[src/rtl/uart_sys_pkg.sv]
// Shared types and opcodes for the UART command sequencer.
package uart_sys_pkg;

    typedef enum logic [2:0] {
        ST_IDLE,
        ST_WR_ADDR,
        ST_WR_DATA,
        ST_WR_EXEC,
        ST_RD_ADDR,
        ST_RD_REQ,
        ST_RD_WAIT,
        ST_TX_SEND
    } sys_state_e;

    localparam logic [7:0] WR_CMD = 8'hAA;
    localparam logic [7:0] RD_CMD = 8'hBB;

endpackage

[src/rtl/uart_sys_ctrl.sv]
// Parses UART RX byte frames into register-file writes/reads and returns read data to UART TX.
// Optional inter-byte timeout enabled by defining UART_SYS_CTRL_TIMEOUT_EN.
module uart_sys_ctrl
    import uart_sys_pkg::*;
#(
    parameter int DATA_W         = 8,
    parameter int ADDR_W         = 4,
    parameter int TIMEOUT_CYCLES = 1023
) (
    input  logic              clk,
    input  logic              rst,
    input  logic [DATA_W-1:0] rx_data,
    input  logic              rx_valid,
    output logic [ADDR_W-1:0] rf_addr,
    output logic [DATA_W-1:0] rf_wr_data,
    output logic              rf_wr_en,
    output logic              rf_rd_en,
    input  logic [DATA_W-1:0] rf_rd_data,
    input  logic              rf_rd_valid,
    output logic [DATA_W-1:0] tx_data,
    output logic              tx_valid,
    input  logic              tx_busy,
    output logic              cmd_error,
    output logic              ctrl_busy
);

    sys_state_e        state_q, state_d;
    logic [ADDR_W-1:0] rf_addr_q, rf_addr_d;
    logic [DATA_W-1:0] rf_wr_data_q, rf_wr_data_d;
    logic              rf_wr_en_q, rf_wr_en_d;
    logic              rf_rd_en_q, rf_rd_en_d;
    logic [DATA_W-1:0] tx_data_q, tx_data_d;
    logic              tx_valid_q, tx_valid_d;
    logic              cmd_error_q, cmd_error_d;
    logic              ctrl_busy_q, ctrl_busy_d;

`ifdef UART_SYS_CTRL_TIMEOUT_EN
    localparam int CNT_W = $clog2(TIMEOUT_CYCLES + 1);
    logic [CNT_W-1:0] tmo_cnt_q, tmo_cnt_d;
`endif

    always_comb begin
        state_d      = state_q;
        rf_addr_d    = rf_addr_q;
        rf_wr_data_d = rf_wr_data_q;
        rf_wr_en_d   = 1'b0;
        rf_rd_en_d   = 1'b0;
        tx_data_d    = tx_data_q;
        tx_valid_d   = tx_valid_q;
        cmd_error_d  = 1'b0;

        // Strobes are computed one state early so the registered pulse lines up with EXEC/REQ.
        unique case (state_q)
            ST_IDLE: begin
                if (rx_valid) begin
                    if (rx_data == DATA_W'(WR_CMD))      state_d = ST_WR_ADDR;
                    else if (rx_data == DATA_W'(RD_CMD)) state_d = ST_RD_ADDR;
                    else                                 cmd_error_d = 1'b1;
                end
            end
            ST_WR_ADDR: begin
                if (rx_valid) begin
                    rf_addr_d = rx_data[ADDR_W-1:0];
                    state_d   = ST_WR_DATA;
                end
            end
            ST_WR_DATA: begin
                if (rx_valid) begin
                    rf_wr_data_d = rx_data;
                    rf_wr_en_d   = 1'b1;
                    state_d      = ST_WR_EXEC;
                end
            end
            ST_WR_EXEC: begin
                cmd_error_d = rx_valid;
                state_d     = ST_IDLE;
            end
            ST_RD_ADDR: begin
                if (rx_valid) begin
                    rf_addr_d  = rx_data[ADDR_W-1:0];
                    rf_rd_en_d = 1'b1;
                    state_d    = ST_RD_REQ;
                end
            end
            ST_RD_REQ: begin
                cmd_error_d = rx_valid;
                state_d     = ST_RD_WAIT;
            end
            ST_RD_WAIT: begin
                cmd_error_d = rx_valid;
                if (rf_rd_valid) begin
                    tx_data_d  = rf_rd_data;
                    tx_valid_d = 1'b1;
                    state_d    = ST_TX_SEND;
                end
            end
            ST_TX_SEND: begin
                cmd_error_d = rx_valid;
                if (tx_valid_q && !tx_busy) begin
                    tx_valid_d = 1'b0;
                    state_d    = ST_IDLE;
                end
            end
            default: state_d = ST_IDLE;
        endcase

`ifdef UART_SYS_CTRL_TIMEOUT_EN
        // A byte on the terminal-count cycle takes priority over the timeout.
        tmo_cnt_d = '0;
        if ((state_q == ST_WR_ADDR || state_q == ST_WR_DATA || state_q == ST_RD_ADDR) && !rx_valid) begin
            if (tmo_cnt_q == CNT_W'(TIMEOUT_CYCLES - 1)) begin
                state_d     = ST_IDLE;
                cmd_error_d = 1'b1;
            end else begin
                tmo_cnt_d = tmo_cnt_q + CNT_W'(1);
            end
        end
`endif

        ctrl_busy_d = (state_d != ST_IDLE);
    end

    always_ff @(posedge clk or posedge rst) begin
        if (rst) begin
            state_q      <= ST_IDLE;
            rf_addr_q    <= '0;
            rf_wr_data_q <= '0;
            rf_wr_en_q   <= 1'b0;
            rf_rd_en_q   <= 1'b0;
            tx_data_q    <= '0;
            tx_valid_q   <= 1'b0;
            cmd_error_q  <= 1'b0;
            ctrl_busy_q  <= 1'b0;
`ifdef UART_SYS_CTRL_TIMEOUT_EN
            tmo_cnt_q    <= '0;
`endif
        end else begin
            state_q      <= state_d;
            rf_addr_q    <= rf_addr_d;
            rf_wr_data_q <= rf_wr_data_d;
            rf_wr_en_q   <= rf_wr_en_d;
            rf_rd_en_q   <= rf_rd_en_d;
            tx_data_q    <= tx_data_d;
            tx_valid_q   <= tx_valid_d;
            cmd_error_q  <= cmd_error_d;
            ctrl_busy_q  <= ctrl_busy_d;
`ifdef UART_SYS_CTRL_TIMEOUT_EN
            tmo_cnt_q    <= tmo_cnt_d;
`endif
        end
    end

    assign rf_addr    = rf_addr_q;
    assign rf_wr_data = rf_wr_data_q;
    assign rf_wr_en   = rf_wr_en_q;
    assign rf_rd_en   = rf_rd_en_q;
    assign tx_data    = tx_data_q;
    assign tx_valid   = tx_valid_q;
    assign cmd_error  = cmd_error_q;
    assign ctrl_busy  = ctrl_busy_q;

endmodule

[config.mk]
export PLATFORM = asap7
export DESIGN_NAME = uart_sys_ctrl
export DESIGN_NICKNAME = d
export VERILOG_FILES = /design/src/rtl/uart_sys_pkg.sv /design/src/rtl/uart_sys_ctrl.sv
export SDC_FILE = /design/constraint.sdc
export NUM_CORES = 1
export LEC_CHECK = 0
export ABC_AREA = 0
export BUFFER_PORTS_ARGS = -buffer_cell BUFx2_ASAP7_75t_R
export CAP_MARGIN = 15
export CORE_MARGIN = 0.5
export CORE_UTILIZATION = 36
export CORNER = BC
export CTS_CLUSTER_DIAMETER = 10
export DETAILED_ROUTE_END_ITERATION = 7
export GPL_TIMING_DRIVEN = 0
export PLACE_DENSITY = 0.7
export SLEW_MARGIN = 20
export SYNTH_ARGS = -nofsm -noshare
export SYNTH_HDL_FRONTEND = slang
export SYNTH_SLANG_ARGS = --single-unit
[constraint.sdc]
# times in ps, capacitances in fF
create_clock -name clk -period 190 [get_ports clk]
set_input_delay 9.5 -clock clk [delete_from_list [all_inputs] [get_ports clk]]
set_output_delay 9.5 -clock clk [all_outputs]
set_load 5 [all_outputs]
==> Yosys cells after proc, flatten, opt, wreduce, memory -nomap -nowiden <==
Cells that the tools add are included.
{ "totals": {"register_bits": 28, "inputBits": 21, "out_inout_bits": 25, "elab_cells": 50} }
{ "op_classes": {"eq_ne": 11, "muxes": 19, "reduce_logical": 11} }
{ "op_table": {"columns": ["op", "n"], "rows": [
  ["$mux 3", 8],
  ["$pmux 3 s8", 1],
  ["$eq 8x8->1 const B", 2],
  ["$eq 3x3->1 const B", 4],
  ["$mux 1", 8],
  ["$eq 3x2->1 const B", 2],
  ["$reduce_and 2->1", 3],
  ["$ne 2x2->1 const B", 2],
  ["$pmux 1 s2", 2],
  ["$reduce_or 4->1", 1],
  ["$eq 3x1->1 const B", 1],
  ["$logic_not 3->1", 1],
  ["$reduce_and 3->1", 1],
  ["$reduce_bool 3->1", 1],
  ["$reduce_bool 2->1", 1],
  ["$reduce_or 2->1", 1],
  ["$logic_and 1x1->1", 1],
  ["$logic_not 1->1", 1]
]} }

==> Longest topological paths before layout <==
Gate-level depths: netlist (run 1).
{ "logic_depth": {"depth_word": 6, "depth_mapped": 7, "mapped_depth_nobuf": 4} }

==> Worst setup path before layout (run 1) <==
OpenSTA, ideal clock, no wires.
{ "synth_timing": {"path_kind": "register -> register", "start": "register state_q[2]", "end": "register tx_data_q[3], in the netlist tx_data[3]", "setup_time_ps": 14.6, "arrival_ps": 149.1, "required_ps": 175.4, "slack_ps": 26.2, "stages_incl_launch_ff": 7, "path_buffers": 3, "synth_period_minus_slack_ps": 163.8, "path_cell_list": "DFFASRHQNx1 BUFx6f OR4x1 BUFx6f BUFx6f NAND2x1 OA21x2"} }
{ "synth_via": {"elab_chain_len": 2} }
{ "synth_lines": {"columns": ["item", "line_no", "text"], "rows": [
  ["start, declared", "uart_sys_ctrl.sv:27", "sys_state_e state_q, state_d;"],
  ["start signal, assigned", "uart_sys_ctrl.sv:138", "state_q <= state_d;"],
  ["$eq 3x3->1", "uart_sys_ctrl.sv:53", "unique case (state_q)"],
  ["$reduce_and 2->1 (no line)", null, null],
  ["end signal, assigned", "uart_sys_ctrl.sv:143", "tx_data_q <= tx_data_d;"],
  ["end, declared", "uart_sys_ctrl.sv:32", "logic [DATA_W-1:0] tx_data_q, tx_data_d;"]
]} }
No other way between the ends.
A chain may end at the register's enable or synchronous reset.

==> Final worst setup path (run 1) <==
{ "layout_timing": {"start": "register state_q[2]", "end": "register tx_data_q[4], in the netlist tx_data[4]"} }
Same word-level chain as after synthesis.

==> impl_metrics.tcl, run 1 <==
set metrics [dict create \
    boundaryPins 46 \
    crit_type "reg2reg" \
    cts_setup_buffers 0 \
    fin_nets 281 \
    critPathMaxFanout 10 \
    drtIter0Drc 48 \
    rsz0062_at_grt "no" \
    p_leak_nw 16.1 \
    drive_above_1_share 0.490 \
    ctsLongestPathBuffers 2 \
    coreArea_um2 57.2 \
    clkTransAtPathRegs_ps 35 \
    die_width_um 8.63 \
    yosysTopAreaCell "DFFASRHQNx1" \
    synth-main-ff-cell "DFFASRHQNx1" \
    clock_sinks 28 \
    avgRoutedWirePerCell_um 1.17 \
    layout_commonest_cell "BUFx2" \
    nFillCells 297 \
    cts_buffers 3 \
    place_inst 275 \
    stdcell_count 315 \
    htree_levels 1 \
    hold_class "in2reg" \
    ir_drop_mv 6.22 \
    synth_area_per_cell_um2 0.142 \
    arrival_ps 204 \
    totalWireLength_um 370 \
    min_period_over_period 0.919 \
    crit_required_ps 219 \
    top_usage_layer "M2" \
    async_flop_share 1.00 \
    synth_seq_cells 28 \
    diodes 0 \
    grtUsagem2 0.134 \
    grt_start_max_net_pins 29 \
    ant_nets 0 \
    synth-seq-area-share 0.507 \
    die_y_um 8.63 \
    rows 28 \
    tightest_slew_ps 170 \
    maxCapViolCount 0 \
    clock_latency_ps 38 \
    port_buffers 45 \
    final_cell_mix "84 x BUFx2, 36 x INVx1, 28 x DFFASRHQNx1, 28 x TIEHIx1, 23 x NAND2x1" \
    crit_path_start_kind "register" \
    relSlewSlack 0.469 \
    grt_use_m4 0.0131 \
    endpoint_kind "register" \
    skew_ps 3.72 \
    hold_viol 0 \
    via_count 1602 \
    finalSetupViolCount 0 \
    slew_violations 0 \
    clock-root-buffer "BUFx2" \
    max_clock_freq_mhz 5730 \
    syn-cell-area_um2 20.9 \
    power_density_nw_per_um2 29200 \
    vias_per_cell 5.09 \
    dpl.hpwl_um 263 \
    synthTopCellsByArea "DFFASRHQNx1 51%, OA21x2 10%, NAND2x1 9.6%" \
    min_period_ps 175 \
    use_m3 0.134 \
    netlist_instances 147 \
    status "finished clean" \
    dieArea_um2 74.4 \
    grt_overflow 0 \
    drcViolationCount 0 \
    routabilityCongestion 0.513 \
    yosysTopAreaCellShare 0.507 \
    setup_tns_ps 0 \
    initial_core_util 0.366 \
    yosysWarnings 1 \
    multi_input_area_um2 7.51 \
    seq_area_um2 10.6 \
    grt_pass1_wl_um 630 \
    grt_pass1_vias 1570 \
    syn_to_final_growth_pct 43.0 \
    drtPass1Iterations 2 \
    grtUsageTotal 0.0644 \
    synth_cell_types 26 \
    cts_tree "done" \
]
## per-layer routing
metal	vias to the layer above	share of wire	wire length [um]
M1	651	-	-
M4	31	0.068	25
M5	0	0.051	19
M3	84	0.51	189
M2	836	0.36	135
M7	-	0	0
M6	0	0	0
## stage by stage
| stage | total power, mW | utilization | worst slack (ps) | hold slack [ps] | cell area [um2] |
|---|---|---|---|---|---|
| global placement | 0.772 | 0.473 | 20.5 | 26.1 | 27.0 |
| finish | 0.875 | 0.524 | 15.4 | 6.45 | 29.9 |
| CTS | 0.882 | 0.524 | 16.4 | 4.46 | 29.9 |
| detailed placement | 0.775 | 0.473 | 19.3 | 26.1 | 27.0 |
| floorplan | 0.679 | - | 26.2 | 11.6 | 22.1 |
| global route | 0.905 | 0.524 | 10.8 | 3.51 | 29.9 |
## kinds of logic after synthesis
family                     Yosys count  synth area share
buffers and inverters               45             0.132
and+or+nand+nor                     41             0.186
AOI/OAI and AO/OA                   29             0.151
DFF                                 28             0.507
xor gates and xnor gates             2            0.0153
adders and majority gates            1           0.00627
other                                1           0.00209
## state kept, by name (all words and copies together) (netlist names)
name / count
tx_valid: 1
rf_wr_en: 1
rf_rd_en: 1
tx_data: 8
state_q: 3
rf_addr: 4
rf_wr_data: 8
ctrl_busy: 1
cmd_error: 1
## cell usage after synthesis, types with 2 or more instances
library cell,count
INVx1,36
DFFASRHQNx1,28
NAND2x1,23
OA21x2,21
BUFx6f,7
OR3x1,4
AND2x2,3
AND4x1,2
AO21x1,2
AO22x1,2
OA211x2,2
OR4x1,2
XNOR2x2,2
## final cells by class
| class | count | area share |
|---|---|---|
| multi-input cells | 73 | 0.251 |
| inverters | 37 | 0.0555 |
| tie cells | 28 | 0.0409 |
| flip-flops and latches | 28 | 0.354 |
| clock buffers | 3 | 0.00730 |
| plain buffers | 8 | 0.0370 |
| well taps | 56 | 0.0545 |
| clock inverters | 1 | 0.00243 |
| repair buffers | 81 | 0.197 |
## worst max-delay path: stages (launching register included)
cell	delay, ps
DFFASRHQNx1	53
BUFx6f	21
OR4x1	30
BUFx6f	17
BUFx6f	17
NAND2x1	8
OA21x2	17
## report_power, final
part	switching [mW]	internal (mW)	leakage [nW]	total (mW)
Combinational	0.236	0.211	12.5	0.447
Clock	0.0672	0.0250	0.179	0.0921
Sequential	0.0419	0.294	3.38	0.336
## repair_timing
item / 4_1_cts / 5_1_grt
resized for setup: 0 / 0
hold endpoints to repair: 24 / 0
hold buffers: 36 / 0
## worst paths after layout
check	startpoint	slack, ps	end	cells after the start
worst max-delay path	state_q[2]$_DFF_PP0_	15	tx_data[4]$_DFFE_PP0P_	6
worst min-delay path	rf_rd_data[0]	6	tx_data[0]$_DFFE_PP0P_	4
worst max register to register	state_q[2]$_DFF_PP0_	15	tx_data[4]$_DFFE_PP0P_	6
worst min register to register	tx_data[0]$_DFFE_PP0P_	49	tx_data[0]$_DFFE_PP0P_	2
max in group asynchronous	rst	154	rf_wr_data[7]$_DFFE_PP0P_	2
min in group asynchronous	rst	9	tx_data[3]$_DFFE_PP0P_	2
Note: power is estimated with default switching activity, not from simulation.
==> run 2, diff against run 1 <==
--- a/config.mk
+++ b/config.mk
@@ -8,13 +8,15 @@
 export ABC_AREA = 0
 export BUFFER_PORTS_ARGS = -buffer_cell BUFx2_ASAP7_75t_R
 export CAP_MARGIN = 15
+export CELL_PAD_IN_SITES_DETAIL_PLACEMENT = 0
+export CELL_PAD_IN_SITES_GLOBAL_PLACEMENT = 1
 export CORE_MARGIN = 0.5
 export CORE_UTILIZATION = 36
 export CORNER = BC
 export CTS_CLUSTER_DIAMETER = 10
 export DETAILED_ROUTE_END_ITERATION = 7
 export GPL_TIMING_DRIVEN = 0
-export PLACE_DENSITY = 0.7
+export PLACE_DENSITY = 0.82
 export SLEW_MARGIN = 20
 export SYNTH_ARGS = -nofsm -noshare
 export SYNTH_HDL_FRONTEND = slang
==> impl_metrics.tcl, run 2 (same netlist as run 1, synthesis figures left out) <==
set metrics [dict create \
    holdPathStages 3 \
    crit_type "reg2reg" \
    ir_drop_mv 6.37 \
    grtUsageTotal 0.0637 \
    totalWireLength_um 362 \
    min_period_ps 174 \
    drcViolationCount 0 \
    endpoint_kind "register" \
    whs_endpoint "tx_valid$_DFFE_PP0P_" \
    r2r-start "state_q[2]$_DFF_PP0_" \
    status "finished clean" \
    coreArea_um2 57.2 \
    drtIter0Drc 42 \
    power_switching_uw 344 \
    diodes 0 \
    relSlewSlack 0.460 \
    fin_nets 281 \
    cts_tree "done" \
    hold_viol 0 \
    max_clock_freq_mhz 5740 \
    vias_per_cell 5.01 \
    reg2reg_to "tx_data[4]$_DFFE_PP0P_" \
    finalSetupViolCount 0 \
    crit_path_start_kind "register" \
    maxCapViolCount 0 \
    power_density_nw_per_um2 29200 \
    cts-resized-gates 0 \
    die_y_um 8.63 \
    arrival_ps 200 \
    clock-root-buffer "BUFx2" \
    r2r_slack_ps 16 \
    avgRoutedWirePerCell_um 1.15 \
    hp-start "tx_busy" \
    slew_violations 0 \
    min_period_over_period 0.917 \
    critPathMaxFanout 10 \
    cts_buffers 3 \
    tightest_slew_ps 173 \
    via_count 1577 \
    internal-power_uw 531 \
    reg2reg_depth 6 \
    rsz0062_at_grt "no" \
    fin_hold_ws_ps 2.17 \
    rows 28 \
    power_frac_clock 0.104 \
    syn_to_final_growth_pct 43.0 \
    crit_required_ps 216 \
    grt_pass1_wl_um 634 \
    combPwrFrac 0.512 \
    grt_pass1_vias 1590 \
    drive_above_1_share 0.490 \
    p_sw_frac 0.393 \
    grt_overflow 0 \
    seq_area_um2 10.6 \
    clock_latency_ps 37 \
    layout_commonest_cell "BUFx2" \
    port_buffers 45 \
    routabilityCongestion 0.503 \
    nFillCells 336 \
    initial_core_util 0.366 \
    setup_tns_ps 0 \
    ctsLongestPathBuffers 2 \
    multi_input_area_um2 7.51 \
    hold_class "in2reg" \
    seq_power_share 0.384 \
    dieArea_um2 74.4 \
    final_cell_mix "84 x BUFx2, 36 x INVx1, 28 x DFFASRHQNx1, 28 x TIEHIx1, 23 x NAND2x1" \
    die_width_um 8.63 \
    finalInstanceArea_um2 29.9 \
    drtPass1Iterations 2 \
    dpl_cell_area_um2 27.0 \
    clock_sinks 28 \
    boundaryPins 46 \
    ant_nets 0 \
    p_leak_nw 16.0 \
    htree_levels 1 \
    dpl.hpwl_um 265 \
    clkTransAtPathRegs_ps 33 \
    grt_start_max_net_pins 29 \
    skew_ps 2.71 \
]
## run 2: cell counts in the layout (fill, tap and decap cells not counted)
No cell type changed its count.
## run 2: worst max path at each step
| stage | startpoint | endpoint | slack [ps] | cells past startpoint |
|---|---|---|---|---|
| after floorplan | state_q[2]$_DFF_PP0_ | tx_data[3]$_DFFE_PP0P_ | 26 | 6 |
| after global placement | state_q[2]$_DFF_PP0_ | rf_addr[2]$_DFFE_PP0P_ | 20 | 6 |
| after detailed placement | state_q[2]$_DFF_PP0_ | rf_addr[3]$_DFFE_PP0P_ | 21 | 6 |
| after CTS | state_q[2]$_DFF_PP0_ | rf_addr[2]$_DFFE_PP0P_ | 16 | 6 |
| after global routing | state_q[2]$_DFF_PP0_ | tx_data[4]$_DFFE_PP0P_ | 10 | 6 |
| final | state_q[2]$_DFF_PP0_ | tx_data[4]$_DFFE_PP0P_ | 16 | 6 |
## run 2: per-layer routing
metal	routed length, um	global-route usage	vias to the layer above
M1	-	-	651
M2	142	0.138	824
M3	183	0.133	78
M4	24	0.0153	24
M5	11	0.0228	0
M6	0	0	0
M7	0	0	-
## run 2: worst max-delay path, cell delays in order (launching register included)
cell and delay (ps):
DFFASRHQNx1 52, BUFx6f 21, OR4x1 30, BUFx6f 17, BUFx6f 16, NAND2x1 8
OA21x2 17
## run 2: final cells by class
cell class,count,share of cell area
Clock buffer,3,0.00730
Timing Repair Buffer,81,0.197
Tie cell,28,0.0409
Clock inverter,1,0.00243
Tap cell,56,0.0545
Sequential cell,28,0.354
Inverter,37,0.0555
Multi-Input combinational cell,73,0.251
Buffer,8,0.0370
## run 2: power groups by stage
stage,clock (mW),combinational (mW),sequential (mW)
2_1_floorplan,0,0.340,0.339
3_3_place_gp,0,0.431,0.342
3_5_place_dp,0,0.432,0.343
4_1_cts,0.0946,0.449,0.336
5_1_grt,0.0994,0.465,0.341
6_report,0.0909,0.448,0.336
## run 2: through the flow
stage,util,total power [mW],cells,setup WS (ps)
2_1_floorplan,-,0.679,174,26.2
5_1_grt,0.524,0.905,315,10.2
4_1_cts,0.523,0.879,314,16.4
6_report,0.524,0.874,315,15.8
3_5_place_dp,0.473,0.775,275,20.5
3_3_place_gp,0.473,0.773,275,20.4
## run 2: repair_timing
action	CTS	global route
hold endpoints to repair	23	1
hold buffers	35	1
setup buffers	0	0
==> run 3, diff against run 2 <==
--- a/config.mk
+++ b/config.mk
@@ -16,7 +16,7 @@
 export CTS_CLUSTER_DIAMETER = 10
 export DETAILED_ROUTE_END_ITERATION = 7
 export GPL_TIMING_DRIVEN = 0
-export PLACE_DENSITY = 0.82
+export PLACE_DENSITY = 0.85
 export SLEW_MARGIN = 20
 export SYNTH_ARGS = -nofsm -noshare
 export SYNTH_HDL_FRONTEND = slang
==> constraint.sdc (replaced) <==
# times in ps, capacitances in fF
create_clock -name clk -period 140 [get_ports clk]
set_input_delay 7 -clock clk [delete_from_list [all_inputs] [get_ports clk]]
set_output_delay 7 -clock clk [all_outputs]
set_load 5 [all_outputs]
==> impl_metrics.tcl, run 3 (same netlist as run 1, synthesis figures left out) <==
set metrics [dict create \
    status "finished, violations left" \
    violations "negative setup slack" \
    grt_start_max_net_pins 29 \
    ant_nets 0 \
    crit_required_ps 169 \
    crit_cells 6 \
    coreArea_um2 57.2 \
    layout_commonest_cell "BUFx2" \
    skew_ps 2.93 \
    fin_util 0.565 \
    endpoint_kind "register" \
    diodes 0 \
    drtPass1Iterations 2 \
    boundaryPins 46 \
    power_frac_clock 0.115 \
    drtIter0Drc 22 \
    finalSetupViolCount 24 \
    cp.buffers_inverters 2 \
    port_buffers 45 \
    r2r_slack_ps -29 \
    relSlewSlack 0.466 \
    routabilityCongestion 0.492 \
    vias_per_cell 4.98 \
    dpl.hpwl_um 265 \
    die_y_um 8.63 \
    nFillCells 329 \
    internal-power_uw 807 \
    endpoint "rf_addr[1]$_DFFE_PP0P_" \
    grtUsageTotal 0.0658 \
    via_count 1648 \
    critPathLaunch "state_q[2]$_DFF_PP0_" \
    drcViolationCount 0 \
    initial_core_util 0.366 \
    critPathSlowestCell "DFFASRHQNx1" \
    power_switching_uw 484 \
    seq_area_um2 10.6 \
    fin_nets 297 \
    p_leak_nw 19.9 \
    grt_pass1_wl_um 654 \
    grt_overflow 0 \
    totalWireLength_um 378 \
    grt_pass1_vias 1632 \
    min_period_ps 169 \
    die_width_um 8.63 \
    multi_input_area_um2 7.74 \
    finalInstanceArea_um2 32.3 \
    min_period_over_period 1.20 \
    htree_levels 1 \
    ctsLongestPathBuffers 2 \
    cts_tree "done" \
    clock-root-buffer "BUFx2" \
    slew_violations 0 \
    crit_path_start_kind "register" \
    cts_buffers 3 \
    crit_chain "BUFx6f, XNOR2x2, OR3x1, BUFx6f, NAND2x1, OA21x2" \
    fin_hold_ws_ps 4.59 \
    max_clock_freq_mhz 5930 \
    cp_top_family "flip-flops" \
    setup_tns_ps -546 \
    reg2reg_to "rf_addr[1]$_DFFE_PP0P_" \
    finalPower_mw 1.29 \
    tightest_slew_ps 171 \
    avgRoutedWirePerCell_um 1.14 \
    final_cell_mix "84 x BUFx2, 36 x INVx1, 28 x DFFASRHQNx1, 28 x TIEHIx1, 21 x OA21x2" \
    dpl_cell_area_um2 27.4 \
    ir_drop_mv 8.67 \
    hold_class "in2reg" \
    critPathMaxFanout 10 \
    crit_type "reg2reg" \
    clock_latency_ps 37 \
    p_sw_frac 0.375 \
    rsz0062_at_grt "yes" \
    maxCapViolCount 0 \
    rows 28 \
    syn_to_final_growth_pct 54.1 \
    clkTransAtPathRegs_ps 33 \
    r2r-start "state_q[2]$_DFF_PP0_" \
    arrival_ps 197 \
    clock_sinks 28 \
    fin_ws_ps -28.6 \
    power_density_nw_per_um2 40000 \
    hold_viol 0 \
    cp_common_cell "BUFx6f" \
    slowest_delay_ps 50 \
    drive_above_1_share 0.535 \
    seq_power_share 0.357 \
    reg2reg_depth 6 \
    combPwrFrac 0.528 \
    dieArea_um2 74.4 \
]
[run 3: final cells by class]
cell class | count | area share
Multi-Input combinational cell | 73 | 0.240
Tap cell | 56 | 0.0506
Buffer | 8 | 0.0434
Inverter | 37 | 0.0515
Clock buffer | 4 | 0.0122
Timing Repair Buffer | 97 | 0.235
Sequential cell | 28 | 0.329
Tie cell | 28 | 0.0380
[run 3: worst register-to-register path: stages, from the launching register on]
cell and delay, ps:
DFFASRHQNx1 50, BUFx6f 19, XNOR2x2 26, OR3x1 22, BUFx6f 17, NAND2x1 9, OA21x2 17
[run 3: stage by stage]
stage	setup WS [ps]	cells
floorplan	-23.0	174
global placement	-28.8	275
detailed placement	-28.9	275
CTS	-29.1	327
global route	-32.6	331
finish	-28.6	331
[run 3: layer usage]
layer  share of wire  routed length (um)  GRT usage
M4             0.056                  21     0.0137
M3              0.50                 190      0.133
M7                 0                   0          0
M2              0.39                 147      0.143
M5             0.050                  19     0.0314
M6                 0                   0          0
[run 3: repair_timing]
item / CTS / global route
setup buffers: 12 / 5
gates resized for setup: 1 / 3
pin swaps: 2 / 6
endpoints found under the setup margin: 24 / 24
hold endpoints to repair: 24 / 0
hold buffers: 36 / 0
[run 3: power groups by stage]
| stage | Sequential, mW | Combinational [mW] | Clock, mW |
|---|---|---|---|
| 6_report | 0.461 | 0.681 | 0.149 |
| 5_1_grt | 0.467 | 0.706 | 0.158 |
| 4_1_cts | 0.458 | 0.662 | 0.152 |
| 3_5_place_dp | 0.466 | 0.597 | 0 |
| 3_3_place_gp | 0.465 | 0.595 | 0 |
| 2_1_floorplan | 0.460 | 0.471 | 0 |
[run 3: worst min-delay path by stage]
stage	startpoint	to	depth (start not counted)	slack (ps)
final	rf_rd_data[5]	tx_data[5]$_DFFE_PP0P_	4	5
after global routing	rf_rd_data[7]	tx_data[7]$_DFFE_PP0P_	4	3
after CTS	rf_rd_data[5]	tx_data[5]$_DFFE_PP0P_	4	4
after detailed placement	rf_rd_data[5]	tx_data[5]$_DFFE_PP0P_	2	24
after global placement	rf_rd_data[5]	tx_data[5]$_DFFE_PP0P_	2	24
after floorplan	rx_valid	rf_rd_en$_DFF_PP0_	1	9
